--- config.mk ---
export PLATFORM = asap7
export DESIGN_NAME = fifo_wr_packer
export DESIGN_NICKNAME = d
export VERILOG_FILES = /design/src/rtl/fifo_wr_packer.sv
export SDC_FILE = /design/constraint.sdc
export NUM_CORES = 1
export LEC_CHECK = 0
export ABC_AREA = 1
export BUFFER_PORTS_ARGS = -buffer_cell BUFx2_ASAP7_75t_R
export CAP_MARGIN = 15
export CORE_MARGIN = 0.75
export CORE_UTILIZATION = 38
export CORNER = BC
export DETAILED_ROUTE_END_ITERATION = 8
export GPL_ROUTABILITY_DRIVEN = 0
export HOLD_SLACK_MARGIN = 5.0
export PLACE_DENSITY = 0.59
export SETUP_SLACK_MARGIN = 20.0
export SLEW_MARGIN = 20
export SYNTH_ARGS = -nofsm -noshare
export SYNTH_HDL_FRONTEND = slang
export SYNTH_SLANG_ARGS = --single-unit
--- constraint.sdc ---
# times in ps, capacitances in fF
create_clock -name wr_clk_i -period 550 [get_ports wr_clk_i]
set_clock_uncertainty 10 [all_clocks]
set_input_delay 82.5 -clock wr_clk_i [delete_from_list [all_inputs] [get_ports wr_clk_i]]
set_output_delay 82.5 -clock wr_clk_i [all_outputs]
set_load 2 [all_outputs]
--- src/rtl/fifo_wr_packer.sv ---
// -----------------------------------------------------------------------------
// fifo_wr_packer
//
// Packs P_RATIO narrow input beats (D_WIDTH bits each) into one wide word and
// writes it into a FIFO living in the same clock domain. Lane 0 is the first
// beat of a word and sits at the LSBs. A word is emitted early when the beat
// carries in_last_i or when flush_i is pulsed with at least one beat held.
// Any lanes not filled by the time a word completes are zero.
//
// Handshake (input side): a beat transfers on a rising edge of wr_clk_i when
// in_valid_i & in_ready_o are both high; otherwise nothing changes. The
// FIFO side is a write-enable interface: a word is written on an edge where
// fifo_en_o & ~fifo_full_i; while fifo_full_i is high the word is held.
//
// Ports
//   wr_clk_i     in   1              write-domain clock (rising edge)
//   wr_rst_n_i   in   1              asynchronous active-low reset
//   in_valid_i   in   1              input beat valid
//   in_ready_o   out  1              input beat ready
//   in_data_i    in   D_WIDTH        input beat data
//   in_last_i    in   1              final beat of frame (qualified by accept)
//   flush_i      in   1              single-cycle request to emit partial word
//   fifo_en_o    out  1              FIFO write enable
//   fifo_data_o  out  D_WIDTH*P_RATIO FIFO write data
//   fifo_full_i  in   1              FIFO full flag
//   word_cnt_o   out  32             words written to the FIFO (wraps)
//   frame_cnt_o  out  32             accepted in_last_i beats (wraps)
// -----------------------------------------------------------------------------
module fifo_wr_packer #(
  parameter int D_WIDTH = 8,
  parameter int P_RATIO = 8
) (
  input  logic                         wr_clk_i,
  input  logic                         wr_rst_n_i,
  input  logic                         in_valid_i,
  output logic                         in_ready_o,
  input  logic [D_WIDTH-1:0]           in_data_i,
  input  logic                         in_last_i,
  input  logic                         flush_i,
  output logic                         fifo_en_o,
  output logic [D_WIDTH*P_RATIO-1:0]   fifo_data_o,
  input  logic                         fifo_full_i,
  output logic [31:0]                  word_cnt_o,
  output logic [31:0]                  frame_cnt_o
);

  localparam int L_W = $clog2(P_RATIO);
  localparam int F_W = D_WIDTH * P_RATIO;
  localparam logic [L_W-1:0] LAST_LANE = L_W'(P_RATIO - 1);

  // State
  logic [L_W-1:0] lane_cnt_q, lane_cnt_d;
  logic [F_W-1:0] acc_q, acc_d;
  logic [F_W-1:0] out_q, out_d;
  logic           out_pend_q, out_pend_d;
  logic [31:0]    word_cnt_q, word_cnt_d;
  logic [31:0]    frame_cnt_q, frame_cnt_d;

  // Combinational helpers
  logic           in_ready;
  logic           accept;
  logic           fifo_write;
  logic           beat_done;
  logic           flush_done;
  logic           complete;
  logic [F_W-1:0] acc_merged;
  logic [F_W-1:0] word;

  always_comb begin
    // The output slot can take a new word if it is empty or drains this edge.
    in_ready   = ~out_pend_q | ~fifo_full_i;
    accept     = in_valid_i & in_ready;
    fifo_write = out_pend_q & ~fifo_full_i;

    // Accumulator contents including a beat landing this cycle.
    acc_merged = acc_q;
    for (int k = 0; k < P_RATIO; k++) begin
      if (accept && (lane_cnt_q == L_W'(k))) begin
        acc_merged[k*D_WIDTH +: D_WIDTH] = in_data_i;
      end
    end

    // Keep only lanes that actually hold a beat; everything above is zero.
    word = '0;
    for (int k = 0; k < P_RATIO; k++) begin
      if ((L_W'(k) < lane_cnt_q) || (accept && (L_W'(k) == lane_cnt_q))) begin
        word[k*D_WIDTH +: D_WIDTH] = acc_merged[k*D_WIDTH +: D_WIDTH];
      end
    end

    beat_done = accept & ((lane_cnt_q == LAST_LANE) | in_last_i);
    // A flush needs something to emit (held lanes or a beat this cycle) and a
    // free output slot. A flush arriving while the slot is blocked by a full
    // FIFO is dropped; the partial word then waits for more beats.
    flush_done = flush_i & in_ready & ((lane_cnt_q != '0) | accept);
    // beat_done and flush_done in the same cycle still produce one word.
    complete   = beat_done | flush_done;

    // Next-state defaults
    lane_cnt_d  = lane_cnt_q;
    acc_d       = acc_q;
    out_d       = out_q;
    out_pend_d  = out_pend_q;
    word_cnt_d  = word_cnt_q;
    frame_cnt_d = frame_cnt_q;

    if (complete) begin
      lane_cnt_d = '0;
      acc_d      = '0;
    end else if (accept) begin
      lane_cnt_d = lane_cnt_q + L_W'(1);
      acc_d      = acc_merged;
    end

    // A completing word can only arrive when the slot is free or draining,
    // so overwriting out_q here never loses a pending word.
    if (complete) begin
      out_d      = word;
      out_pend_d = 1'b1;
    end else if (fifo_write) begin
      out_pend_d = 1'b0;
    end

    if (fifo_write) begin
      word_cnt_d = word_cnt_q + 32'd1;
    end
    if (accept && in_last_i) begin
      frame_cnt_d = frame_cnt_q + 32'd1;
    end
  end

  always_ff @(posedge wr_clk_i or negedge wr_rst_n_i) begin
    if (!wr_rst_n_i) begin
      lane_cnt_q  <= '0;
      acc_q       <= '0;
      out_q       <= '0;
      out_pend_q  <= 1'b0;
      word_cnt_q  <= '0;
      frame_cnt_q <= '0;
    end else begin
      lane_cnt_q  <= lane_cnt_d;
      acc_q       <= acc_d;
      out_q       <= out_d;
      out_pend_q  <= out_pend_d;
      word_cnt_q  <= word_cnt_d;
      frame_cnt_q <= frame_cnt_d;
    end
  end

  assign in_ready_o  = in_ready;
  assign fifo_en_o   = out_pend_q;
  assign fifo_data_o = out_q;
  assign word_cnt_o  = word_cnt_q;
  assign frame_cnt_o = frame_cnt_q;

endmodule

==> results of run 1 <==
[layout make-up]
class | count | area [um^2]
multi-input cells | 605 | 61.1
tie cells | 188 | 8.22
repair buffers | 147 | 11.0
fillers | 1992 | 201
clock inverters | 14 | 3.00
clock buffers | 17 | 3.37
flip-flops and latches | 188 | 71.3
well taps | 142 | 4.14
inverters | 162 | 7.13
[logic make-up (layout without fill, tap and decap cells)]
logic type,count (synthesis),after routing
buf+inv,194,340
other cells,1,188
simple gates,403,403
compound gates,154,154
xor+xnor,48,48
flops,188,188
[where the power goes]
group / switching (uW) / internal, uW / leakage (uW)
clock: 224 / 194 / 0.00445
combinational: 344 / 183 / 0.0533
sequential: 49.2 / 489 / 0.0198
total: 618 / 866 / 0.0776
[synth_stat cells, drive strengths merged]
cell / instances
AND2: 19
AND3: 20
AND4: 2
AO21: 56
AO32: 8
AOI21: 19
BUF: 32
DFFASRHQN: 188
INV: 162
NAND2: 129
NAND3: 13
NOR2: 213
NOR3: 4
OA21: 5
OAI21: 57
OAI22: 9
OR2: 1
OR3: 1
OR4: 1
TIEHI: 1
XOR2: 48
[flip-flops by register name, summed over array words and instances (netlist names)]
register / count
word_cnt_o: 32
acc_q: 56
fifo_en_o: 1
frame_cnt_o: 32
fifo_data_o: 64
lane_cnt_q: 3
[worst min path at each step]
stage          depth (start not counted)                           to  slack (ps)                   startpoint
6_report                               1  fifo_data_o[25]$_DFFE_PN0P_          21                   wr_rst_n_i
5_1_grt                                3    lane_cnt_q[0]$_DFFE_PN0P_          23                      flush_i
4_1_cts                                3    lane_cnt_q[0]$_DFFE_PN0P_          25                      flush_i
3_5_place_dp                           1  fifo_data_o[34]$_DFFE_PN0P_          30  fifo_data_o[34]$_DFFE_PN0P_
3_3_place_gp                           1  fifo_data_o[32]$_DFFE_PN0P_          30  fifo_data_o[32]$_DFFE_PN0P_
2_1_floorplan                          1  fifo_data_o[32]$_DFFE_PN0P_          28  fifo_data_o[32]$_DFFE_PN0P_
[metal layers]
layer / part of all wire / vias up
M7: 0 / -
M2: 0.42 / 5124
M5: 0.029 / 0
M3: 0.47 / 435
M1: - / 3456
M6: 0 / 0
M4: 0.080 / 100
[critical path, cell delays in order (launching register included)]
cell	delay [ps]
DFFASRHQNx1	53
OAI21x1	28
NOR2x1	55
NOR2x2	35
NAND2x2	20
BUFx6f	34
OAI21x1	65
OAI21x1	21
[stage by stage]
stage	area, um^2	instances	util	hold WS [ps]	worst slack [ps]
2_1_floorplan	150	1175	-	28.0	284
6_report	169	1463	0.457	20.8	150
4_1_cts	169	1463	0.457	25.3	190
3_5_place_dp	163	1432	0.439	29.5	142
5_1_grt	169	1463	0.457	23.4	156
3_3_place_gp	163	1432	0.439	29.5	149
==> reports/qor.csv, run 1 <==
metric,value,unit
post-synthesis cell type count,27,
CTS Root Cell,BUFx4,
CTS buffer count,17,
leading area contributor after synthesis,DFFASRHQNx1,
final hold violations,0,
RR Endpoint,fifo_data_o[15]$_DFFE_PN0P_,
Mapped Cells,988,
Slew @ Worst Pin,200,ps
post_cts resized,0,
post-synthesis xor/xnor area fraction,0.0541,
Peak VDD IR,0.00286,V
R2R setup slack,150,ps
area share of the largest cell type after synthesis,0.501,
CP endpoint,fifo_data_o[15]$_DFFE_PN0P_,
CP required,589,ps
Critical Path AT,439,ps
TritonCTS clock tree,done,
GR Util M3,0.154,
IO Port Bufs,143,
io pins,144,
H-Tree Depth,4,
Yosys reg bits,188,
Congestion Overflow GR,0,
M4 wire len,226,um
Pleak,0.0776,uW
number of remaining DRC errors,0,
R2R Path Start,fifo_en_o$_DFFE_PN0P_,
Routed WL per cell,1.92,um
total power draw,1480,uW
vias in the first global route,8345,
Simple-Gate Fraction of Synth Area,0.259,
Max Clk Rate,2500,MHz
"commonest non-fill, non-tap cell in the layout",NOR2x1,
Hold Crit Class,primary input to asynchronous set/reset pin,
die span in x,20.8,um
RSZ-0062 raised after global routing,no,
pins over their slew limit,0,
crit path kind,flip-flop to flip-flop,
Max Fanout on Critical Path,70,
Worst setup SP type,flip-flop,
PD cells,8770,nW/um^2
final worst path period need,400,ps
Syn Area/Cell,0.144,um^2
DIE AREA,434,um^2
Post-Route WL,2820,um
Row Count,71,
Pre-Repair DR Iteration Count,4,
Starting Density,0.384,
adder-cell share of the synthesized area,0,
Syn-to-layout area delta,19.0,%
main combinational cell family by area after synthesis,simple AND/OR/NAND/NOR gates,
status,finished clean,
"Clk Latency, worst-skew pair",66,ps
busiest grt layer,M2,
synthesis warning total,1,
final setup violation count,0,
antenna-violating nets left,0,
CTS Buffer Depth,2,
Worst setup EP type,flip-flop,
Slew headroom,0.373,
pin count of the biggest net entering global routing,80,
core box area,371,um^2
HPWL after DPL,2040,um
Die Span Y,20.8,um
fin nets,1323,
global-route wire length before repair,4410,um
Setup Buffers After CTS,0,
Via Count,9115,
Setup TNS Final,0,ps
vias per cell,6.23,
Post-CTS Hold Buffers,0,
GRT Total Usage,0.0810,
length of routed wiring on M2,1190,um
register clock-pin slew on the reported worst setup and hold paths,15,ps
CP Launch Point,fifo_en_o$_DFFE_PN0P_,
max_cap viols,0,
fin crit share,0.728,
sequential area share after synthesis,0.501,
share of post-route cells with drive strength above 1,0.197,
Initial DRC Count,234,
Compound-Gate Fraction of Synth Area,0.116,
DR WL M3,1310,um
path depth of the worst reg2reg path,7,
mapped cell area,142,um^2
synth top area cells,"DFFASRHQNx1 (50%), NOR2x1 (13%), NAND2x1 (7.7%)",
GR Util M4,0.0235,
M2 usage,0.200,
Inserted Diodes,0,
most frequent cells in the layout,"NOR2x1 (211), DFFASRHQNx1 (188), TIEHIx1 (188), INVx1 (159), BUFx2 (142)",
Sink Count,188,
Power figures use the tool's default switching activity.
==> run 2: changes to the inputs <==
==> constraint.sdc (replaced) <==
# times in ps, capacitances in fF
create_clock -name wr_clk_i -period 370 [get_ports wr_clk_i]
set_clock_uncertainty 10 [all_clocks]
set_input_delay 55.5 -clock wr_clk_i [delete_from_list [all_inputs] [get_ports wr_clk_i]]
set_output_delay 55.5 -clock wr_clk_i [all_outputs]
set_load 2 [all_outputs]
==> reports/qor.csv, run 2 (synthesis gave the netlist of run 1 again) <==
metric,value,unit
final worst path period need,299,ps
"Clk Latency, worst-skew pair",66,ps
register clock-pin slew on the reported worst setup and hold paths,16,ps
CTS Root Cell,BUFx4,
HPWL after DPL,2080,um
fin crit share,0.808,
max_cap viols,0,
TritonCTS clock tree,done,
Inserted Diodes,0,
vias per cell,6.24,
crit path cell chain,INVx2 -> NOR2x1 -> AO21x1 -> NAND2x2 -> BUFx6f -> NAND2x2 -> OAI21x1,
Worst setup EP type,flip-flop,
final setup violation count,0,
crit path kind,flip-flop to flip-flop,
design area,170,um^2
"slowest stage delay, CP",62,ps
Worst setup SP type,flip-flop,
Die Span Y,20.8,um
Hold Crit Class,primary input to asynchronous set/reset pin,
Starting Density,0.384,
Setup TNS Final,0,ps
Slew @ Worst Pin,231,ps
RSZ-0062 raised after global routing,no,
global-route wire length before repair,4470,um
status,finished clean,
io pins,144,
DIE AREA,434,um^2
fin nets,1336,
IO Port Bufs,143,
Routed WL per cell,1.92,um
R2R setup slack,71,ps
Peak VDD IR,0.00414,V
DP Area,164,um^2
PD cells,13100,nW/um^2
Syn-to-layout area delta,19.4,%
final hold violations,0,
CTS Buffer Depth,2,
share of post-route cells with drive strength above 1,0.205,
GRT Total Usage,0.0818,
Post-Route WL,2830,um
vias in the first global route,8489,
FILL cells,2023,
antenna-violating nets left,0,
core box area,371,um^2
Sink Count,188,
max reg flops,64,
Via Count,9216,
Pleak,0.0787,uW
RR Endpoint,fifo_data_o[40]$_DFFE_PN0P_,
Max Fanout on Critical Path,37,
CP most frequent cell,NAND2x2,
pin count of the biggest net entering global routing,86,
most frequent cells in the layout,"NOR2x1 (211), DFFASRHQNx1 (188), TIEHIx1 (188), INVx1 (159), BUFx2 (146)",
R2R Path Start,lane_cnt_q[2]$_DFFE_PN0P_,
die span in x,20.8,um
Pre-Repair DR Iteration Count,3,
Critical Path AT,337,ps
CP max-delay cell,DFFASRHQNx1,
hold slack,8.81,ps
pre-CTS setup slack,76.1,ps
Initial DRC Count,194,
setup slack after layout,71.2,ps
Congestion Overflow GR,0,
path depth of the worst reg2reg path,7,
Max Clk Rate,3350,MHz
CTS buffer count,17,
H-Tree Depth,4,
number of remaining DRC errors,0,
Slew headroom,0.277,
Row Count,71,
CP required,408,ps
pins over their slew limit,0,
"commonest non-fill, non-tap cell in the layout",NOR2x1,
run 2: per-layer routing:
metal | vias to the layer above | wire length, um | track usage
M1 | 3483 | - | -
M2 | 5203 | 1210 | 0.203
M7 | - | 0 | 0
M5 | 0 | 86 | 0.0236
M4 | 97 | 209 | 0.0225
M3 | 433 | 1330 | 0.154
M6 | 0 | 0 | 0
run 2: metrics by stage:
stage / cells / utilization / power, uW
after floorplan: 1175 / - / 1450
after detailed placement: 1441 / 0.442 / 1610
after global placement: 1441 / 0.442 / 1610
after CTS: 1476 / 0.458 / 2240
final: 1477 / 0.458 / 2220
after global routing: 1477 / 0.458 / 2300
run 2: timing repair:
item	CTS	global route
hold endpoints to repair	4	1
hold buffers	3	1
gates resized for setup	0	0
setup buffers	0	0
run 2: layout make-up:
type / count / area, um^2 / area share
Clock buffer: 19 / 3.78 / 0.0223
Tie cell: 188 / 8.22 / 0.0485
Tap cell: 142 / 4.14 / 0.0244
Timing Repair Buffer: 160 / 12.2 / 0.0717
Inverter: 162 / 7.13 / 0.0420
Multi-Input combinational cell: 605 / 61.1 / 0.360
Clock inverter: 13 / 1.90 / 0.0112
Sequential cell: 188 / 71.3 / 0.420
run 2: worst max path at each step:
stage,from,to,slack (ps),depth (start not counted)
2_1_floorplan,lane_cnt_q[0]$_DFFE_PN0P_,fifo_data_o[48]$_DFFE_PN0P_,129,10
3_3_place_gp,fifo_full_i,fifo_data_o[42]$_DFFE_PN0P_,81,8
3_5_place_dp,fifo_full_i,fifo_data_o[11]$_DFFE_PN0P_,76,8
4_1_cts,lane_cnt_q[2]$_DFFE_PN0P_,fifo_data_o[11]$_DFFE_PN0P_,85,7
5_1_grt,lane_cnt_q[2]$_DFFE_PN0P_,fifo_data_o[42]$_DFFE_PN0P_,67,7
6_report,lane_cnt_q[2]$_DFFE_PN0P_,fifo_data_o[40]$_DFFE_PN0P_,71,7
run 2: where the power goes:
group	leakage, uW	total, uW	internal, uW	switching (uW)
registers	0.0198	802	728	74.2
clock network	0.00457	625	311	314
logic	0.0542	789	278	511
total	0.0787	2220	1320	899
run 2: worst max-delay path: cells and delay by family, from the launching register on:
family	cells	cell delay [ps]
simple gates	3	75
flops	1	62
compound gates	2	54
buf+inv	2	52
==> run 3: changes to the inputs <==
--- a/config.mk
+++ b/config.mk
@@ -14,7 +14,7 @@
 export DETAILED_ROUTE_END_ITERATION = 8
 export GPL_ROUTABILITY_DRIVEN = 0
 export HOLD_SLACK_MARGIN = 5.0
-export PLACE_DENSITY = 0.59
+export PLACE_DENSITY = 0.61
 export SETUP_SLACK_MARGIN = 20.0
 export SLEW_MARGIN = 20
 export SYNTH_ARGS = -nofsm -noshare
==> constraint.sdc (replaced) <==
# times in ps, capacitances in fF
create_clock -name wr_clk_i -period 260 [get_ports wr_clk_i]
set_clock_uncertainty 10 [all_clocks]
set_input_delay 39 -clock wr_clk_i [delete_from_list [all_inputs] [get_ports wr_clk_i]]
set_output_delay 39 -clock wr_clk_i [all_outputs]
set_load 2 [all_outputs]
==> reports/qor.csv, run 3 (synthesis gave the netlist of run 1 again) <==
metric,value,unit
Max Fanout on Critical Path,10,
"commonest non-fill, non-tap cell in the layout",NOR2x1,
CTS buffer count,17,
combinational power share,0.371,
share of post-route cells with drive strength above 1,0.235,
pins over their slew limit,0,
Inserted Diodes,0,
vias in the first global route,8764,
Switching Share,0.411,
register clock-pin slew on the reported worst setup and hold paths,15,ps
Slew headroom,0.554,
fin crit share,0.917,
setup slack after layout,21.7,ps
Flop pwr share,0.347,
CTS Buffer Depth,2,
final setup violation count,0,
fin nets,1386,
crit path cell chain,OAI21x1 -> BUFx6f -> NOR2x1 -> BUFx3 -> NAND3x1 -> NOR3x1 -> XOR2x2,
Worst setup SP type,flip-flop,
Starting Density,0.384,
final hold violations,0,
Post-Route WL,2930,um
IO Port Bufs,143,
Congestion Overflow GR,0,
Sink Count,188,
Initial DRC Count,255,
max_cap viols,0,
final worst path period need,238,ps
die span in x,20.8,um
H-Tree Depth,4,
HPWL after DPL,2120,um
Cells after DPL,1455,
PD cells,18700,nW/um^2
global-route wire length before repair,4590,um
most frequent cells in the layout,"NOR2x1 (210), DFFASRHQNx1 (188), TIEHIx1 (188), BUFx2 (169), INVx1 (159)",
crit path kind,flip-flop to flip-flop,
Via Count,9532,
DIE AREA,434,um^2
max reg flops,64,
clock network fraction of total power,0.282,
final std cells w/o fill,1527,
Critical Path AT,279,ps
Worst setup EP type,flip-flop,
R2R setup slack,22,ps
CP required,301,ps
TritonCTS clock tree,done,
Hold Crit Class,primary input to flip-flop,
antenna-violating nets left,0,
vias per cell,6.24,
GRT Total Usage,0.0840,
Max Clk Rate,4200,MHz
Pre-Repair DR Iteration Count,3,
CP max-delay cell,DFFASRHQNx1,
"slowest stage delay, CP",56,ps
Peak VDD IR,0.00635,V
P_sw,1350,uW
core box area,371,um^2
status,finished clean,
pre-CTS setup slack,-2.65,ps
pin count of the biggest net entering global routing,40,
Setup TNS Final,0,ps
number of remaining DRC errors,0,
Routed WL per cell,1.92,um
Syn-to-layout area delta,23.5,%
"Clk Latency, worst-skew pair",66,ps
CP top delay family,simple AND/OR/NAND/NOR gates,
Die Span Y,20.8,um
Row Count,71,
io pins,144,
Slew @ Worst Pin,143,ps
WP buf/inv,2,
Pleak,0.0833,uW
CTS Root Cell,BUFx4,
RSZ-0062 raised after global routing,yes,
Cell Int Power,1930,uW
run 3: cell count changes in the layout (fill, tap and decap cells not counted), sizes merged:
cell | before | now
BUF | 179 | 228
CKINVDC | 3 | 9
INV | 172 | 167
run 3: per-layer routing:
layer  track usage  vias to the layer above  part of all wire  wire length [um]
M1               -                     3583                 -                 -
M2           0.202                     5380              0.41              1210
M3           0.165                      460              0.48              1420
M4          0.0219                      107             0.071               209
M5          0.0242                        2             0.032                93
M6               0                        0                 0                 0
M7               0                        -                 0                 0
run 3: path summary, 6_finish.rpt:
kind,startpoint,end,cells after the start
worst min-delay path,in_data_i[7],fifo_data_o[63]$_DFFE_PN0P_,3
worst min register to register,fifo_data_o[34]$_DFFE_PN0P_,fifo_data_o[34]$_DFFE_PN0P_,1
min in group asynchronous,wr_rst_n_i,fifo_data_o[37]$_DFFE_PN0P_,4
worst max register to register,fifo_en_o$_DFFE_PN0P_,frame_cnt_o[22]$_DFFE_PN0P_,7
max in group asynchronous,wr_rst_n_i,word_cnt_o[31]$_DFFE_PN0P_,4
worst max-delay path,fifo_en_o$_DFFE_PN0P_,frame_cnt_o[22]$_DFFE_PN0P_,7
run 3: what timing repair did:
action                                 CTS  global route
gates resized for setup                  0             8
pin swaps                                1             4
setup buffers                            4             9
endpoints found under the hold margin   81             0
cloned                                   0             0
hold buffers                            27             0
setup endpoints to repair               65            75
run 3: worst register-to-register path, delay by kind of cell (launching register included):
family,cells,stage delay [ps]
AO/OA/AOI/OAI,1,19
XOR/XNOR,1,26
buffers and inverters,2,41
flip-flops,1,56
AND/OR/NAND/NOR,3,73
run 3: area by class of cell:
type | instances | area [um^2]
Inverter | 162 | 7.13
Tie cell | 188 | 8.22
Multi-Input combinational cell | 605 | 61.2
Fill cell | 2004 | 195
Tap cell | 142 | 4.14
Clock inverter | 14 | 3.40
Sequential cell | 188 | 71.3
Timing Repair Buffer | 210 | 16.6
Clock buffer | 18 | 3.60
run 3: power by group through the flow:
| stage | clock, uW | combinational, uW | sequential [uW] |
|---|---|---|---|
| floorplan | 0 | 912 | 1150 |
| global route | 972 | 1280 | 1150 |
| CTS | 939 | 1180 | 1140 |
| global placement | 0 | 1150 | 1160 |
| finish | 925 | 1210 | 1140 |
| detailed placement | 0 | 1160 | 1160 |
run 3: stage by stage:
| step | hold WS [ps] | utilization | power (uW) | cell area [um^2] |
|---|---|---|---|---|
| after floorplan | 12.1 | - | 2060 | 150 |
| after global placement | 29.8 | 0.445 | 2310 | 165 |
| after detailed placement | 29.4 | 0.445 | 2320 | 165 |
| after CTS | 8.12 | 0.470 | 3260 | 174 |
| after global routing | 9.15 | 0.474 | 3400 | 176 |
| final | 11.7 | 0.474 | 3280 | 176 |
